`config.mk`:
```
export PLATFORM = asap7
export DESIGN_NAME = fifo_access_arbiter
export DESIGN_NICKNAME = d
export VERILOG_FILES = /design/src/rtl/fifo_arb_pkg.sv /design/src/rtl/fifo_access_arbiter_rr_pick2.sv /design/src/rtl/fifo_access_arbiter.sv
export SDC_FILE = /design/constraint.sdc
export NUM_CORES = 1
export LEC_CHECK = 0
export BUFFER_PORTS_ARGS = -buffer_cell BUFx3_ASAP7_75t_R
export CAP_MARGIN = 0
export CORE_ASPECT_RATIO = 0.75
export CORE_MARGIN = 1.5
export CORE_UTILIZATION = 36
export CORNER = WC
export CTS_CLUSTER_DIAMETER = 20
export DETAILED_ROUTE_END_ITERATION = 8
export GPL_TIMING_DRIVEN = 0
export PLACE_DENSITY_LB_ADDON = 0.08
export RECOVER_POWER = 100
export SYNTH_ARGS = -nofsm -noshare
export SYNTH_HDL_FRONTEND = slang
export SYNTH_HIERARCHICAL = 1
export SYNTH_MINIMUM_KEEP_SIZE = 0
export SYNTH_SLANG_ARGS = --single-unit
export TNS_END_PERCENT = 100
```
`constraint.sdc`:
```
# times in ps, capacitances in fF
create_clock -name clk -period 777 [get_ports clk]
set_clock_uncertainty 10 [all_clocks]
set_input_delay 77.7 -clock clk [delete_from_list [all_inputs] [get_ports clk]]
set_output_delay 77.7 -clock clk [all_outputs]
set_load 5 [all_outputs]
```
`src/rtl/fifo_arb_pkg.sv`:
```
// Shared definitions for the fifo access arbiter: FSM encoding and shadow-count width.
package fifo_arb_pkg;

    localparam int CNT_W = 16;

    typedef enum logic [2:0] {
        INIT_CLEAR,
        INIT_WAIT,
        IDLE,
        PUSH_ISSUE,
        PUSH_WRITE,
        POP_ISSUE,
        POP_WAIT,
        SETTLE
    } arb_state_e;

endpackage

```
`src/rtl/fifo_access_arbiter_rr_pick2.sv`:
```
// Two-way round-robin picker; the pointer names the requester that wins a tie.
module rr_pick2 (
    input  logic       clk,
    input  logic       rst_n,
    input  logic [1:0] req,
    input  logic       take,
    output logic       gnt_valid,
    output logic       gnt_idx
);

    logic ptr;

    assign gnt_valid = |req;
    assign gnt_idx   = req[ptr] ? ptr : ~ptr;

    // Once a requester is served, the other one gets the next tie.
    always_ff @(posedge clk or negedge rst_n) begin
        if (!rst_n)    ptr <= 1'b0;
        else if (take) ptr <= ~gnt_idx;
    end

endmodule

```
`src/rtl/fifo_access_arbiter.sv`:
```
// Serialises two writers and one reader onto a single fifo with a shadow fill count.
// Optional FIFO_ARB_LEVEL_EN adds registered fill_level/full/empty outputs.
module fifo_access_arbiter
    import fifo_arb_pkg::*;
#(
    parameter int FIFO_SIZE  = 8,
    parameter int DATA_WIDTH = 8
) (
    input  logic                  clk,
    input  logic                  rst_n,
    input  logic                  wr_req0,
    input  logic                  wr_req1,
    input  logic [DATA_WIDTH-1:0] wr_data0,
    input  logic [DATA_WIDTH-1:0] wr_data1,
    output logic                  wr_ack0,
    output logic                  wr_ack1,
    input  logic                  rd_req,
    output logic                  rd_valid,
    output logic [DATA_WIDTH-1:0] rd_data,
    output logic                  fifo_clear,
    output logic                  fifo_push,
    output logic                  fifo_pop,
    output logic [DATA_WIDTH-1:0] fifo_in_data,
`ifdef FIFO_ARB_LEVEL_EN
    output logic [CNT_W-1:0]      fill_level,
    output logic                  full,
    output logic                  empty,
`endif
    input  logic [DATA_WIDTH-1:0] fifo_out_data
);

    localparam logic [CNT_W-1:0] SIZE_C = CNT_W'(FIFO_SIZE);

    arb_state_e       state, state_next;
    logic [CNT_W-1:0] count, count_next;
    logic             op_pop, op_sel, prio_pop;
    logic             gnt_valid, gnt_idx;
    logic             wr_ok, rd_ok, do_push, do_pop;

    rr_pick2 u_rr (
        .clk       (clk),
        .rst_n     (rst_n),
        .req       ({wr_req1, wr_req0}),
        .take      (do_push),
        .gnt_valid (gnt_valid),
        .gnt_idx   (gnt_idx)
    );

    assign wr_ok = gnt_valid && (count < SIZE_C);
    assign rd_ok = rd_req && (count != '0);

    always_ff @(posedge clk or negedge rst_n) begin
        if (!rst_n) state <= INIT_CLEAR;
        else        state <= state_next;
    end

    always_comb begin
        state_next = state;
        do_push    = 1'b0;
        do_pop     = 1'b0;
        case (state)
            INIT_CLEAR: state_next = INIT_WAIT;
            INIT_WAIT:  state_next = IDLE;
            IDLE: begin
                // Pop wins a tie only when it holds the priority token.
                if (rd_ok && (prio_pop || !wr_ok)) begin
                    do_pop     = 1'b1;
                    state_next = POP_ISSUE;
                end else if (wr_ok) begin
                    do_push    = 1'b1;
                    state_next = PUSH_ISSUE;
                end
            end
            PUSH_ISSUE: state_next = PUSH_WRITE;
            PUSH_WRITE: state_next = SETTLE;
            POP_ISSUE:  state_next = POP_WAIT;
            POP_WAIT:   state_next = SETTLE;
            SETTLE:     state_next = IDLE;
            default:    state_next = INIT_CLEAR;
        endcase
    end

    always_comb begin
        count_next = count;
        if (state == SETTLE) count_next = op_pop ? count - 1'b1 : count + 1'b1;
    end

    always_ff @(posedge clk or negedge rst_n) begin
        if (!rst_n) begin
            fifo_clear   <= 1'b1;
            fifo_push    <= 1'b0;
            fifo_pop     <= 1'b0;
            fifo_in_data <= '0;
            wr_ack0      <= 1'b0;
            wr_ack1      <= 1'b0;
            rd_valid     <= 1'b0;
            rd_data      <= '0;
            count        <= '0;
            op_pop       <= 1'b0;
            op_sel       <= 1'b0;
            prio_pop     <= 1'b1;
        end else begin
            fifo_clear <= (state_next == INIT_CLEAR);
            fifo_push  <= do_push;
            fifo_pop   <= do_pop;
            if (do_push) begin
                fifo_in_data <= gnt_idx ? wr_data1 : wr_data0;
                op_sel       <= gnt_idx;
                op_pop       <= 1'b0;
                prio_pop     <= 1'b1;
            end
            if (do_pop) begin
                op_pop   <= 1'b1;
                prio_pop <= 1'b0;
            end
            wr_ack0  <= (state_next == SETTLE) && !op_pop && !op_sel;
            wr_ack1  <= (state_next == SETTLE) && !op_pop &&  op_sel;
            rd_valid <= (state == SETTLE) && op_pop;
            if (state == SETTLE && op_pop) rd_data <= fifo_out_data;
            count <= count_next;
        end
    end

`ifdef FIFO_ARB_LEVEL_EN
    assign fill_level = count;

    always_ff @(posedge clk or negedge rst_n) begin
        if (!rst_n) begin
            full  <= 1'b0;
            empty <= 1'b1;
        end else begin
            full  <= (count_next == SIZE_C);
            empty <= (count_next == '0);
        end
    end
`endif

endmodule

```
Word level (Yosys, flattened, before mapping)

Cells that the tools add are included.

Register bits: 45
Input port bits: 29
Output and inout port bits: 22
Logic and storage cells: 63

Add/subtract/negate cells: 2
Magnitude comparators: 2
Equal/unequal tests: 8
Multiplexer cells: 17
Bitwise operators: 2
Reduce and logical (&&, ||, !) cells: 18

Operators with widths:

| kind                                                 | number |
|---|---|
| one-hot mux 3 bit (6 select lines)                   | 1 |
| adder 16 x 1 -> 16 bit (second input constant)       | 1 |
| < comparator 16 x 4 -> 1 bit (second input constant) | 1 |
| 2-to-1 mux 16 bit                                    | 1 |
| nonzero test 16 bit                                  | 1 |
| subtractor 16 x 1 -> 16 bit (second input constant)  | 1 |
| == test 3 bit (second input constant)                | 5 |
| 2-to-1 mux 1 bit                                     | 12 |
| 2-to-1 mux 8 bit                                     | 1 |
| logical AND 1 bit                                    | 7 |
| == test 3 x 2 -> 1 bit (second input constant)       | 2 |
| zero test 3 bit                                      | 2 |
| 2-to-1 mux 3 bit                                     | 2 |
| OR reduction 2 bit                                   | 3 |
| == test 3 x 1 -> 1 bit (second input constant)       | 1 |
| zero test 1 bit                                      | 3 |
| < comparator 1 x 2 -> 1 bit (second input constant)  | 1 |
| inverter 1 bit                                       | 2 |
| nonzero test 2 bit                                   | 1 |
| logical OR 1 bit                                     | 1 |

Depth between registers and ports, before layout

Gate-level depths: netlist of run 1.

Word-level depth: 10
Mapped depth: 11
Mapped depth without buffers: 8

By module

Netlist of run 1, hierarchy kept.

By module, submodules not included:

| module              | instances | cells each | area an instance (um2) | sequential area each (um2) |
|---|---|---|---|---|
| fifo_access_arbiter | 1         | 284        | 39.045                 | 16.680 |
| rr_pick2            | 1         | 9          | 1.094                  | 0.379 |

Least setup slack after synthesis of run 1

OpenSTA, ideal clock, no wires.

Path kind: register to register
From: register op_pop
To: register count[14]
Arrival time: 535.4 ps
Setup slack: 194.3 ps
Stages on the path, launching flop included: 12
Cell sequence: DFFASRHQNx1 BUFx3 INVx1 BUFx3 BUFx3 FAx1 OR4x1 OA21x2 AO21x1 OR4x1 AND2x2 XNOR2x1

Word-level cells in the longest chain between the ends: 1

RTL lines:

| item                   | RTL line                   | source |
|---|---|---|
| from (decl)            | fifo_access_arbiter.sv:36  | `logic op_pop, op_sel, prio_pop;` |
| from (signal assigned) | fifo_access_arbiter.sv:99  | `op_pop <= 1'b0;` |
| from (signal assigned) | fifo_access_arbiter.sv:109 | `op_pop <= 1'b0;` |
| from (signal assigned) | fifo_access_arbiter.sv:113 | `op_pop <= 1'b1;` |
| 2-to-1 mux 16 bit      | fifo_access_arbiter.sv:85  | `if (state == SETTLE) count_next = op_pop ? count - 1'b1 : count + 1'b1;` |
| to (signal assigned)   | fifo_access_arbiter.sv:120 | `count <= count_next;` |
| to (decl)              | fifo_access_arbiter.sv:35  | `logic [CNT_W-1:0] count, count_next;` |

Every way passes these cells.
A chain may end at the register's enable or synchronous reset.

Final worst setup path of run 1

Same ends and word-level chain as after synthesis.

==> results of run 1 <==
==> area by class of cell <==
type	instances	area [um2]
sequential	45	17.1
buffer	23	1.85
inverter	47	2.07
tie	46	2.01
tap	66	1.92
timing repair buffer	56	4.48
fill	612	59.3
multi-input combinational	175	18.8
clock buffer	5	0.510
clock inverter	3	0.262
==> kinds of logic (layout without fill, tap and decap cells) <==
family	count (synthesis)	in the layout	share of synthesized area (%)
adder cells (fa/ha/maj)	1	1	0.509
flip-flops	45	45	42.5
AND/OR/NAND/NOR	92	92	23.1
buffers and inverters	70	134	10.2
other	3	46	0.327
XOR/XNOR	17	17	6.87
AO/OA/AOI/OAI	65	65	16.5
==> sequential cells by signal, indices dropped and copies added (netlist names), 3 cells and up <==
register      cells
fifo_in_data      8
rd_data           8
count            16
state             3
==> per-stage QoR <==
stage / instance area, um2 / worst slack [ps] / utilization [%]
after global routing: 48.9 / 75.4 / 45.2
final: 48.9 / 100 / 45.2
after detailed placement: 48.3 / 149 / 44.6
after floorplan: 42.0 / 194 / -
after global placement: 48.3 / 152 / 44.6
after CTS: 49.1 / 144 / 45.3
==> worst paths after layout <==
kind | slack [ps] | depth (start not counted) | startpoint | to
min in group asynchronous | 44 | 1 | rst_n | fifo_in_data[1]
max in group asynchronous | 580 | 1 | rst_n | fifo_clear
hold reg to reg | 72 | 1 | prio_pop | prio_pop
hold / removal | 5 | 2 | fifo_out_data[5] | rd_data[5]
setup reg to reg | 100 | 11 | op_pop | count[14]
setup / recovery | 100 | 11 | op_pop | count[14]
==> report_power, final <==
| group | switching, uW | leakage (uW) | internal, uW | total, uW |
|---|---|---|---|---|
| Clock | 19.6 | 0.0125 | 10.7 | 30.3 |
| Sequential | 15.5 | 0.107 | 80.2 | 95.7 |
| Combinational | 99.2 | 0.343 | 78.4 | 178 |
==> routing by layer <==
metal  vias up  share of wire (%)  wire length (um)  global-route usage (%)
M1        1143                  -                 -                       -
M2        1669                 44               367                    13.8
M3         164                 44               372                    9.53
M4          43                7.8                66                    2.04
M5           0                4.0                34                    1.92
M6           0                  0                 0                       0
M7           -                  0                 0                       0
==> repair_timing <==
| item | in CTS | in global routing |
|---|---|---|
| hold buffers | 0 | 6 |
| setup buffers | 0 | 0 |
| endpoints found under the hold margin | 0 | 6 |
==> synth_stat cells (4+ instances only) <==
cell type / instances / area share, %
AOI21x1_ASAP7_75t_R: 14 / 4.1
INVx1_ASAP7_75t_R: 45 / 4.9
NOR2x1_ASAP7_75t_R: 10 / 2.2
NAND2x1_ASAP7_75t_R: 18 / 3.9
DFFASRHQNx1_ASAP7_75t_R: 45 / 42
OA211x2_ASAP7_75t_R: 9 / 2.6
AND5x1_ASAP7_75t_R: 5 / 1.5
AND3x1_ASAP7_75t_R: 8 / 1.7
BUFx3_ASAP7_75t_R: 9 / 2.0
OR5x1_ASAP7_75t_R: 7 / 2.0
AND4x1_ASAP7_75t_R: 14 / 3.6
OR4x1_ASAP7_75t_R: 8 / 2.0
OR3x1_ASAP7_75t_R: 6 / 1.3
BUFx2_ASAP7_75t_R: 11 / 2.0
XOR2x2_ASAP7_75t_R: 5 / 2.0
AND2x2_ASAP7_75t_R: 5 / 1.1
AO21x1_ASAP7_75t_R: 27 / 5.9
NAND3x1_ASAP7_75t_R: 4 / 1.6
XNOR2x2_ASAP7_75t_R: 10 / 4.0
OA21x2_ASAP7_75t_R: 9 / 2.3
==> qor.txt, run 1 <==
=================================================================================
Status                                                               finished, final reports clean
Final nets                                                                    429
Post-Place Cells                                                              452
Cells after Synth                                                             293
TritonCTS Buffers                                                               5
Die Area                                                                  184 um2
Worst ir drop on vdd                                                      1.29 mV
Count of distinct cell types in the synthesized netlist                        35
Vias in the first global route                                               2726
Actual transition at the worst max-transition pin                          316 ps
TritonCTS clock tree                                                        built
Tightest Hold Check Type                                                in -> reg
Max_slew headroom                                                           1.13%
Crit-path most repeated cell                                         BUFx2_ASAP7_75t_R
Number of diodes                                                                0
Die outline width                                                         15.2 um
Final ANT Viol Nets                                                             0
Hold Fails Final Rpt                                                            0
CP endpoint kind                                                        flip-flop
Slowest-stage cell, CP                                               DFFASRHQNx1_ASAP7_75t_R
Via count                                                                    3019
Maximum number of pins on one net before global-route repair                   46
Yosys warning total                                                            33
Number of buffer cells added on primary ports                                  50
Clock Sink Count                                                               45
Required time of the worst setup path                                      825 ps
DRC errors left                                                                 0
Number of max-slew violations in the final report                               0
Die height                                                                12.1 um
Layout-stage area growth over the synthesis result                          21.9%
Cts repair resizes                                                              0
All-layer global routing usage                                              5.53%
Largest fanout of any net on the critical path                                 10
Leading cell types in the layout, fill and taps excluded             46 x INVx1_ASAP7_75t_R, 46 x BUFx2_ASAP7_75t_R, 45 x DFFASRHQNx1_ASAP7_75t_R, 45 x TIEHIx1_ASAP7_75t_R, 31 x BUFx3_ASAP7_75t_R
Worst Path Arrival                                                         725 ps
Setup repair after global routing missed its margin                         false
Ports placed on the boundary                                                   51
Lkg Pwr                                                                  0.463 uW
Largest stage delay on the critical path                                    91 ps
Placer congestion estimate                                                  0.537
Core area                                                                 108 um2
Primary flip-flop cell chosen by synthesis mapping                   DFFASRHQNx1_ASAP7_75t_R
P per Cell Area                                                       6210 mW/mm2
Insertion delay of the later-clocked pin in the worst-skew pair             86 ps
Clock slew seen by the registers of the worst setup and hold paths          44 ps
Area of the mapped netlist                                               40.1 um2
Final period utilization                                                    87.1%
Fin crit period                                                            677 ps
Routed wirelength normalized by instance count                            1.80 um
Max-cap viol count                                                              0
Buffer depth of the longest clock path                                          2
Synth Register Bits                                                            45
H-tree Lvls                                                                     2
Clock tree root buffer cell                                          BUFx4_ASAP7_75t_R
Sequential area share after synthesis                                       42.5%
Final non-filler cell total                                                   466
Achievable clock frequency                                               1480 MHz
Number of iterations in the first detailed-routing pass                         4
Effective utilization at floorplan                                          37.1%
Post-route total power                                                     304 uW
Kind of launch point of the worst setup path                            flip-flop
Worst path cell trace                                                BUFx2 > INVx1 > BUFx2 > BUFx2 > FAx1 > OR4x1 > OA21x2 > AO21x1 > OR4x1 > AND2x2 > XNOR2x1
First-pass GRT wire length                                                1330 um
Row Count                                                                      33
Avg Vias per Cell                                                            6.48
Worst hold-check slack                                                    4.62 ps
Post-synth ARST share                                                        100%
Violation count after the first detailed-routing iteration                     65
Total global routing overflow                                                   0
Ratio of cells with drive above 1 in the final layout                       33.0%
Setup TNS Final                                                              0 ps
Number of buffers and inverters on the critical path                            4
Dpl hpwl                                                                   616 um
Final setup violation count                                                     0
Routed wire length                                                         841 um
Top Family by Delay on Critical Path                                 buffers and inverters
WS Path Type                                                           reg -> reg
Avg Synthesized Cell Area                                               0.137 um2
=================================================================================
Power figures use the tool's default switching activity.
==> inputs of run 2 (changes only) <==
--- a/config.mk
+++ b/config.mk
@@ -5,7 +5,6 @@
 export SDC_FILE = /design/constraint.sdc
 export NUM_CORES = 1
 export LEC_CHECK = 0
-export BUFFER_PORTS_ARGS = -buffer_cell BUFx3_ASAP7_75t_R
 export CAP_MARGIN = 0
 export CORE_ASPECT_RATIO = 0.75
 export CORE_MARGIN = 1.5
@@ -13,7 +12,7 @@
 export CORNER = WC
 export CTS_CLUSTER_DIAMETER = 20
 export DETAILED_ROUTE_END_ITERATION = 8
-export GPL_TIMING_DRIVEN = 0
+export DONT_BUFFER_PORTS = 1
 export PLACE_DENSITY_LB_ADDON = 0.08
 export RECOVER_POWER = 100
 export SYNTH_ARGS = -nofsm -noshare
==> constraint.sdc (replaced) <==
# times in ps, capacitances in fF
create_clock -name clk -period 777 [get_ports clk]
set_clock_uncertainty 10 [all_clocks]
set_input_delay 38.85 -clock clk [delete_from_list [all_inputs] [get_ports clk]]
set_output_delay 38.85 -clock clk [all_outputs]
set_load 5 [all_outputs]
==> run 2 against run 1 <==
  * Hold slack improved by 10 ps
  * Clock power is essentially flat
  * Utilization is 1.2 points lower
  * Register-to-register slack improved by 76 ps
  * Global-route usage about the same
  * Cell area fell by 2.7%
  * Clock-buffer cell count did not move
  * Power fell by 3.7%
  * Via count fell by 1.7%
  * Fmax is 13% higher
  * Routed wire length grew 0.83%
==> qor.txt, run 2 (synthesized netlist as in run 1, its figures left out) <==
=================================================================================
Status                                                               finished, final reports clean
Clock Sink Count                                                               45   unchanged
Die Area                                                                  184 um2   unchanged
Vias in the first global route                                               2701   -0.92%
Number of flip-flops under the largest register name                           16   unchanged
Tightest Hold Check Type                                                in -> reg
WS Path Type                                                           reg -> reg
Achievable clock frequency                                               1670 MHz   +13%
Kind of launch point of the worst setup path                            flip-flop
Worst hold path endpoint                                                 state[0]
Number of cells on the worst reg-to-reg path                                    9   -2
Hold Path Depth                                                                 3   +1
Number of buffer cells added on primary ports                                   0   -100%
Final nets                                                                    419   -2.3%
Routed wire length                                                         848 um   +0.83%
Final period utilization                                                    77.2%   -9.8 points
Insertion delay of the later-clocked pin in the worst-skew pair             85 ps   about the same
Regs by FF count                                                     count: 16 flops, fifo_in_data: 8 flops, rd_data: 8 flops
WL M4                                                                       67 um   +1.5%
Number of max-slew violations in the final report                               0   unchanged
Clock tree root buffer cell                                          BUFx4_ASAP7_75t_R
Most common cell after layout, fill and taps aside                   BUFx2_ASAP7_75t_R
Hold buffer count at CTS                                                       66   +66
Effective utilization at floorplan                                          37.1%   unchanged
Setup repair after global routing missed its margin                         false
Post-Place Cells                                                              382   -15%
Largest fanout of any net on the critical path                                 13   +3
Number of diodes                                                                0   unchanged
Buffer depth of the longest clock path                                          2   unchanged
Actual transition at the worst max-transition pin                          315 ps   -1.36 ps
Slowest-stage cell, CP                                               DFFASRHQNx1_ASAP7_75t_R
Flop-to-flop setup slack                                                   177 ps   +76 ps
Crit-path most repeated cell                                         BUFx2_ASAP7_75t_R
DRC errors left                                                                 0   unchanged
TritonCTS Buffers                                                               5   unchanged
Final setup violation count                                                     0   unchanged
Reg2Reg Capture Point                                                fifo_in_data[5]
Core area                                                                 108 um2   unchanged
Violation count after the first detailed-routing iteration                    101   +55%
Worst ir drop on vdd                                                      1.42 mV   +10%
Launch point of the worst reg-to-reg path                                count[6]
Worst Path Arrival                                                         650 ps   -75 ps
Maximum number of pins on one net before global-route repair                   46   unchanged
Final non-filler cell total                                                   456   -2.1%
Source of the critical timing path                                       count[6]
Fin crit period                                                            600 ps   -76.5 ps
Hold Fails Final Rpt                                                            0   unchanged
TritonCTS clock tree                                                        built
Ratio of cells with drive above 1 in the final layout                       31.3%   -1.7 points
M3 Routed Length                                                           389 um   +4.6%
Routed wirelength normalized by instance count                            1.86 um   +3.0%
Setup TNS Final                                                              0 ps   unchanged
Post-CTS repair timing setup buffer count                                       0   unchanged
Layout-stage area growth over the synthesis result                          18.7%
Die outline width                                                         15.2 um   unchanged
Largest stage delay on the critical path                                   164 ps   +73 ps
Final ANT Viol Nets                                                             0   unchanged
DRT M2 WL                                                                  358 um   -2.5%
Dpl hpwl                                                                   564 um   -8.5%
Ports placed on the boundary                                                   51   unchanged
P per Cell Area                                                       6150 mW/mm2   -1.1%
Via count                                                                    2969   -1.7%
Required time of the worst setup path                                      827 ps   +2 ps
Top reg by flops                                                            count
Die height                                                                12.1 um   unchanged
Row Count                                                                      33   unchanged
All-layer global routing usage                                              5.57%   +0.041 points
Max-cap viol count                                                              0   unchanged
First-pass GRT wire length                                                1320 um   -0.30%
H-tree Lvls                                                                     2   unchanged
Leading cell types in the layout, fill and taps excluded             69 x BUFx2_ASAP7_75t_R, 46 x INVx1_ASAP7_75t_R, 45 x DFFASRHQNx1_ASAP7_75t_R, 45 x TIEHIx1_ASAP7_75t_R, 28 x AO21x1_ASAP7_75t_R
Min-delay src                                                             wr_req1
Max_slew headroom                                                           1.55%   +0.42 points
Number of iterations in the first detailed-routing pass                         2   -2
Avg Vias per Cell                                                            6.51   +0.50%
CP endpoint kind                                                        flip-flop
Total global routing overflow                                                   0   unchanged
Placer congestion estimate                                                  0.530   -1.3%
Clock slew seen by the registers of the worst setup and hold paths          44 ps   about the same
Worst path cell trace                                                AND5x1 > AND3x1 > AO21x1 > NAND2x1 > INVx1 > OA211x2 > BUFx2 > AOI21x1 > BUFx2
Lkg Pwr                                                                  0.439 uW   -5.3%
=================================================================================
==> run 2: cell types whose count changed in the layout (fill, tap and decap cells not counted), sizes merged <==
cell / delta
BUF: -10
==> run 2: worst max-delay path: cells and delay by family, from the launching register on <==
family | cells | cell delay [ps]
flops | 1 | 164
compound gates | 3 | 147
buf+inv | 3 | 113
simple gates | 3 | 137
==> run 2: power breakdown <==
group / switching, uW / leakage (uW) / total (uW) / internal (uW)
sequential: 32.1 / 0.107 / 112 / 80.2
combinational: 79.8 / 0.319 / 150 / 69.8
clock: 19.6 / 0.0125 / 30.5 / 10.8
==> run 2: layer usage <==
metal / vias to the layer above / track usage [%] / share of wire [%]
M1: 1123 / - / -
M6: 0 / 0 / 0
M5: 0 / 1.97 / 3.9
M7: - / 0 / 0
M3: 139 / 10.1 / 46
M4: 39 / 2.12 / 7.9
M2: 1668 / 13.2 / 42
==> run 2: final cells by class <==
type | count | area [um2]
inverter | 47 | 2.07
multi-input combinational | 175 | 18.8
tap | 66 | 1.92
clock inverter | 3 | 0.262
fill | 562 | 60.6
timing repair buffer | 69 | 5.03
clock buffer | 5 | 0.510
tie | 46 | 2.01
sequential | 45 | 17.1
==> run 2: per-stage QoR <==
step	power (uW)	utilization [%]	hold WS, ps	area, um2	setup WS, ps
floorplan	246	-	-14.0	42.0	194
global placement	251	38.9	-7.32	42.2	242
detailed placement	250	38.9	-7.86	42.2	235
CTS	295	44.3	12.6	47.9	217
global route	306	44.0	11.4	47.6	155
finish	293	44.0	14.7	47.6	177
==> run 2: worst max path at each step <==
| stage | to | slack, ps | cells after the start |
|---|---|---|---|
| global route | fifo_in_data[5] | 155 | 9 |
| global placement | count[14] | 242 | 8 |
| CTS | fifo_in_data[0] | 217 | 9 |
| finish | fifo_in_data[5] | 177 | 9 |
| floorplan | count[14] | 194 | 11 |
| detailed placement | count[14] | 235 | 8 |
==> inputs of run 3 (changes only) <==
==> constraint.sdc (replaced) <==
# times in ps, capacitances in fF
create_clock -name clk -period 525 [get_ports clk]
set_clock_uncertainty 10 [all_clocks]
set_input_delay 26.25 -clock clk [delete_from_list [all_inputs] [get_ports clk]]
set_output_delay 26.25 -clock clk [all_outputs]
set_load 5 [all_outputs]
==> run 3 against run 2 <==
  * Critical path type unchanged
  * Critical path depth did not move
  * Register-to-register slack got worse by 160 ps
  * Flip-flop and latch count unchanged
  * Cell area is 4.1% higher
  * Worst setup slack worse by 160 ps
  * Fmax is 19% higher
  * Utilization is 1.8 points higher
  * Combinational power rose by 73%
  * Sequential share of layout area is 1.4 points lower
  * Critical endpoint is now u_rr/ptr
  * Sequential power grew 30%
  * First-iteration DRC count shrank 48%
==> qor.txt, run 3 (synthesized netlist as in run 1, its figures left out) <==
=================================================================================
Tightest Hold Check Type                                                in -> reg
Die height                                                                12.1 um   unchanged
Utilization after layout                                                    45.8%   +1.8 points
M2 layer usage reported by global route                                     13.7%   +0.49 points
Placer congestion estimate                                                  0.528   -0.42%
H-tree Lvls                                                                     2   unchanged
Switching power share of the total                                          44.2%   -0.72 points
Worst ir drop on vdd                                                      1.60 mV   +13%
Power spent charging and discharging nets                                  200 uW   +52%
Worst hold-check slack                                                    3.57 ps   -11.1 ps
All-layer global routing usage                                              5.67%   +0.095 points
Effective utilization at floorplan                                          37.1%   unchanged
Clock network fraction of design power                                      10.3%   about the same
TritonCTS clock tree                                                        built
Largest fanout of any net on the critical path                                 11   -2
Number of buffer cells added on primary ports                                   0   unchanged
Leading cell types in the layout, fill and taps excluded             91 x BUFx2_ASAP7_75t_R, 45 x INVx1_ASAP7_75t_R, 45 x DFFASRHQNx1_ASAP7_75t_R, 45 x TIEHIx1_ASAP7_75t_R, 27 x AO21x1_ASAP7_75t_R
Clock Sink Count                                                               45   unchanged
Number of iterations in the first detailed-routing pass                         2   unchanged
Largest stage delay on the critical path                                   128 ps   -37 ps
WS Path Type                                                           reg -> reg
Routed wire length                                                         852 um   +0.47%
Final ANT Viol Nets                                                             0   unchanged
Max-cap viol count                                                              0   unchanged
Status                                                               finished, final reports clean
Avg Vias per Cell                                                            6.34   -2.6%
Ratio of cells with drive above 1 in the final layout                       36.0%   +4.7 points
Final nets                                                                    443   +5.7%
Clock tree root buffer cell                                          BUFx4_ASAP7_75t_R
Row Count                                                                      33   unchanged
Slowest-stage cell, CP                                               DFFASRHQNx1_ASAP7_75t_R
Required time of the worst setup path                                      573 ps   -254 ps
Insertion delay of the later-clocked pin in the worst-skew pair             85 ps   about the same
Core area                                                                 108 um2   unchanged
Lkg Pwr                                                                  0.467 uW   +6.5%
Hold Fails Final Rpt                                                            0   unchanged
DRC errors left                                                                 0   unchanged
Buffer depth of the longest clock path                                          2   unchanged
Post-route total power                                                     451 uW   +54%
Final period utilization                                                    96.1%   +19 points
Sequential share of power                                                   32.4%   -6.0 points
P per Cell Area                                                       9110 mW/mm2   +48%
Max_slew headroom                                                           1.93%   +0.38 points
Final setup violation count                                                     0   unchanged
Fin crit period                                                            504 ps   -95.8 ps
Maximum number of pins on one net before global-route repair                   46   unchanged
Die Area                                                                  184 um2   unchanged
Dpl hpwl                                                                   595 um   +5.6%
Violation count after the first detailed-routing iteration                     53   -48%
Actual transition at the worst max-transition pin                          314 ps   -1.21 ps
Clock slew seen by the registers of the worst setup and hold paths          43 ps   about the same
Setup repair after global routing missed its margin                         false
Design internal power                                                      251 uW   +56%
Number of diodes                                                                0   unchanged
Routed wirelength normalized by instance count                            1.78 um   -4.6%
Number of flip-flops under the largest register name                           16   unchanged
M3 layer usage reported by global route                                     10.3%   +0.23 points
Total global routing overflow                                                   0   unchanged
Logic pwr share                                                             57.3%   +6.1 points
Regs by FF count                                                     count: 16 flops, fifo_in_data: 8 flops, rd_data: 8 flops
Highest-utilization routing layer at the global route stage                    M2
Worst Path Arrival                                                         553 ps   -98 ps
Number of max-slew violations in the final report                               0   unchanged
Filler instances                                                              615   +9.4%
Layout-stage area growth over the synthesis result                          23.5%
Top reg by flops                                                            count
Most common cell after layout, fill and taps aside                   BUFx2_ASAP7_75t_R
First-pass GRT wire length                                                1360 um   +2.5%
Die outline width                                                         15.2 um   unchanged
Ports placed on the boundary                                                   51   unchanged
Global-route track usage on M4                                              1.84%   -0.28 points
TritonCTS Buffers                                                               5   unchanged
CP endpoint kind                                                        flip-flop
Worst path cell trace                                                AND5x1 > AND3x1 > AND4x1 > NAND2x1 > INVx3 > AOI21x1 > BUFx2 > AOI21x1 > BUFx2
Kind of launch point of the worst setup path                            flip-flop
Achievable clock frequency                                               1980 MHz   +19%
Via count                                                                    3044   +2.5%
Vias in the first global route                                               2831   +4.8%
=================================================================================
[run 3: cell types whose count changed in the layout (fill, tap and decap cells not counted), sizes merged]
cell / delta
BUF: +24
[run 3: area by class of cell]
type                       count  area (um2)  area share, %
inverter                      47        2.10           4.23
multi-input combinational    175        18.9           38.0
sequential                    45        17.1           34.4
tap                           66        1.92           3.88
clock buffer                   5       0.510           1.03
clock inverter                 3       0.321          0.647
tie                           46        2.01           4.06
timing repair buffer          93        6.81           13.7
[run 3: final timing paths]
path                            slack [ps]  depth (start not counted)              end       startpoint
worst min register to register          72                          1  fifo_in_data[7]  fifo_in_data[7]
worst max register to register          21                          9         u_rr/ptr         count[3]
min in group asynchronous               88                          5         count[5]            rst_n
worst min-delay path                     4                          5  fifo_in_data[3]      wr_data1[3]
max in group asynchronous              286                          5       fifo_clear            rst_n
worst max-delay path                    21                          9         u_rr/ptr         count[3]
[run 3: per-layer routing]
metal	wire length [um]	part of all wire, %
M2	366	43
M3	393	46
M4	56	6.6
M5	36	4.2
M6	0	0
M7	0	0
[run 3: worst max-delay path: cells and delay by family, from the launching register on]
| kind | cells | cell delay (ps) |
|---|---|---|
| AOI/OAI and AO/OA | 2 | 35 |
| buffers and inverters | 3 | 90 |
| DFF | 1 | 128 |
| and+or+nand+nor | 4 | 212 |
[run 3: power groups by stage]
stage / clock network, uW / logic [uW] / registers, uW
detailed placement: 0 / 235 / 151
floorplan: 0 / 228 / 140
finish: 46.4 / 259 / 146
CTS: 48.1 / 254 / 148
global placement: 0 / 235 / 150
global route: 50.8 / 272 / 149
[run 3: per-stage QoR]
| step | setup TNS (ps) | area [um2] | std cells | worst slack [ps] |
|---|---|---|---|---|
| 5_1_grt | 0 | 49.6 | 480 | 3.43 |
| 3_3_place_gp | 0 | 43.4 | 398 | 36.8 |
| 3_5_place_dp | 0 | 43.4 | 398 | 35.0 |
| 6_report | 0 | 49.6 | 480 | 20.6 |
| 4_1_cts | 0 | 49.4 | 475 | 16.9 |
| 2_1_floorplan | -23.5 | 42.3 | 336 | -17.0 |
[run 3: what timing repair did]
item / CTS / global route
setup buffers: 0 / 5
endpoints found under the hold margin: 68 / 0
hold buffers: 69 / 0
endpoints found under the setup margin: 0 / 1
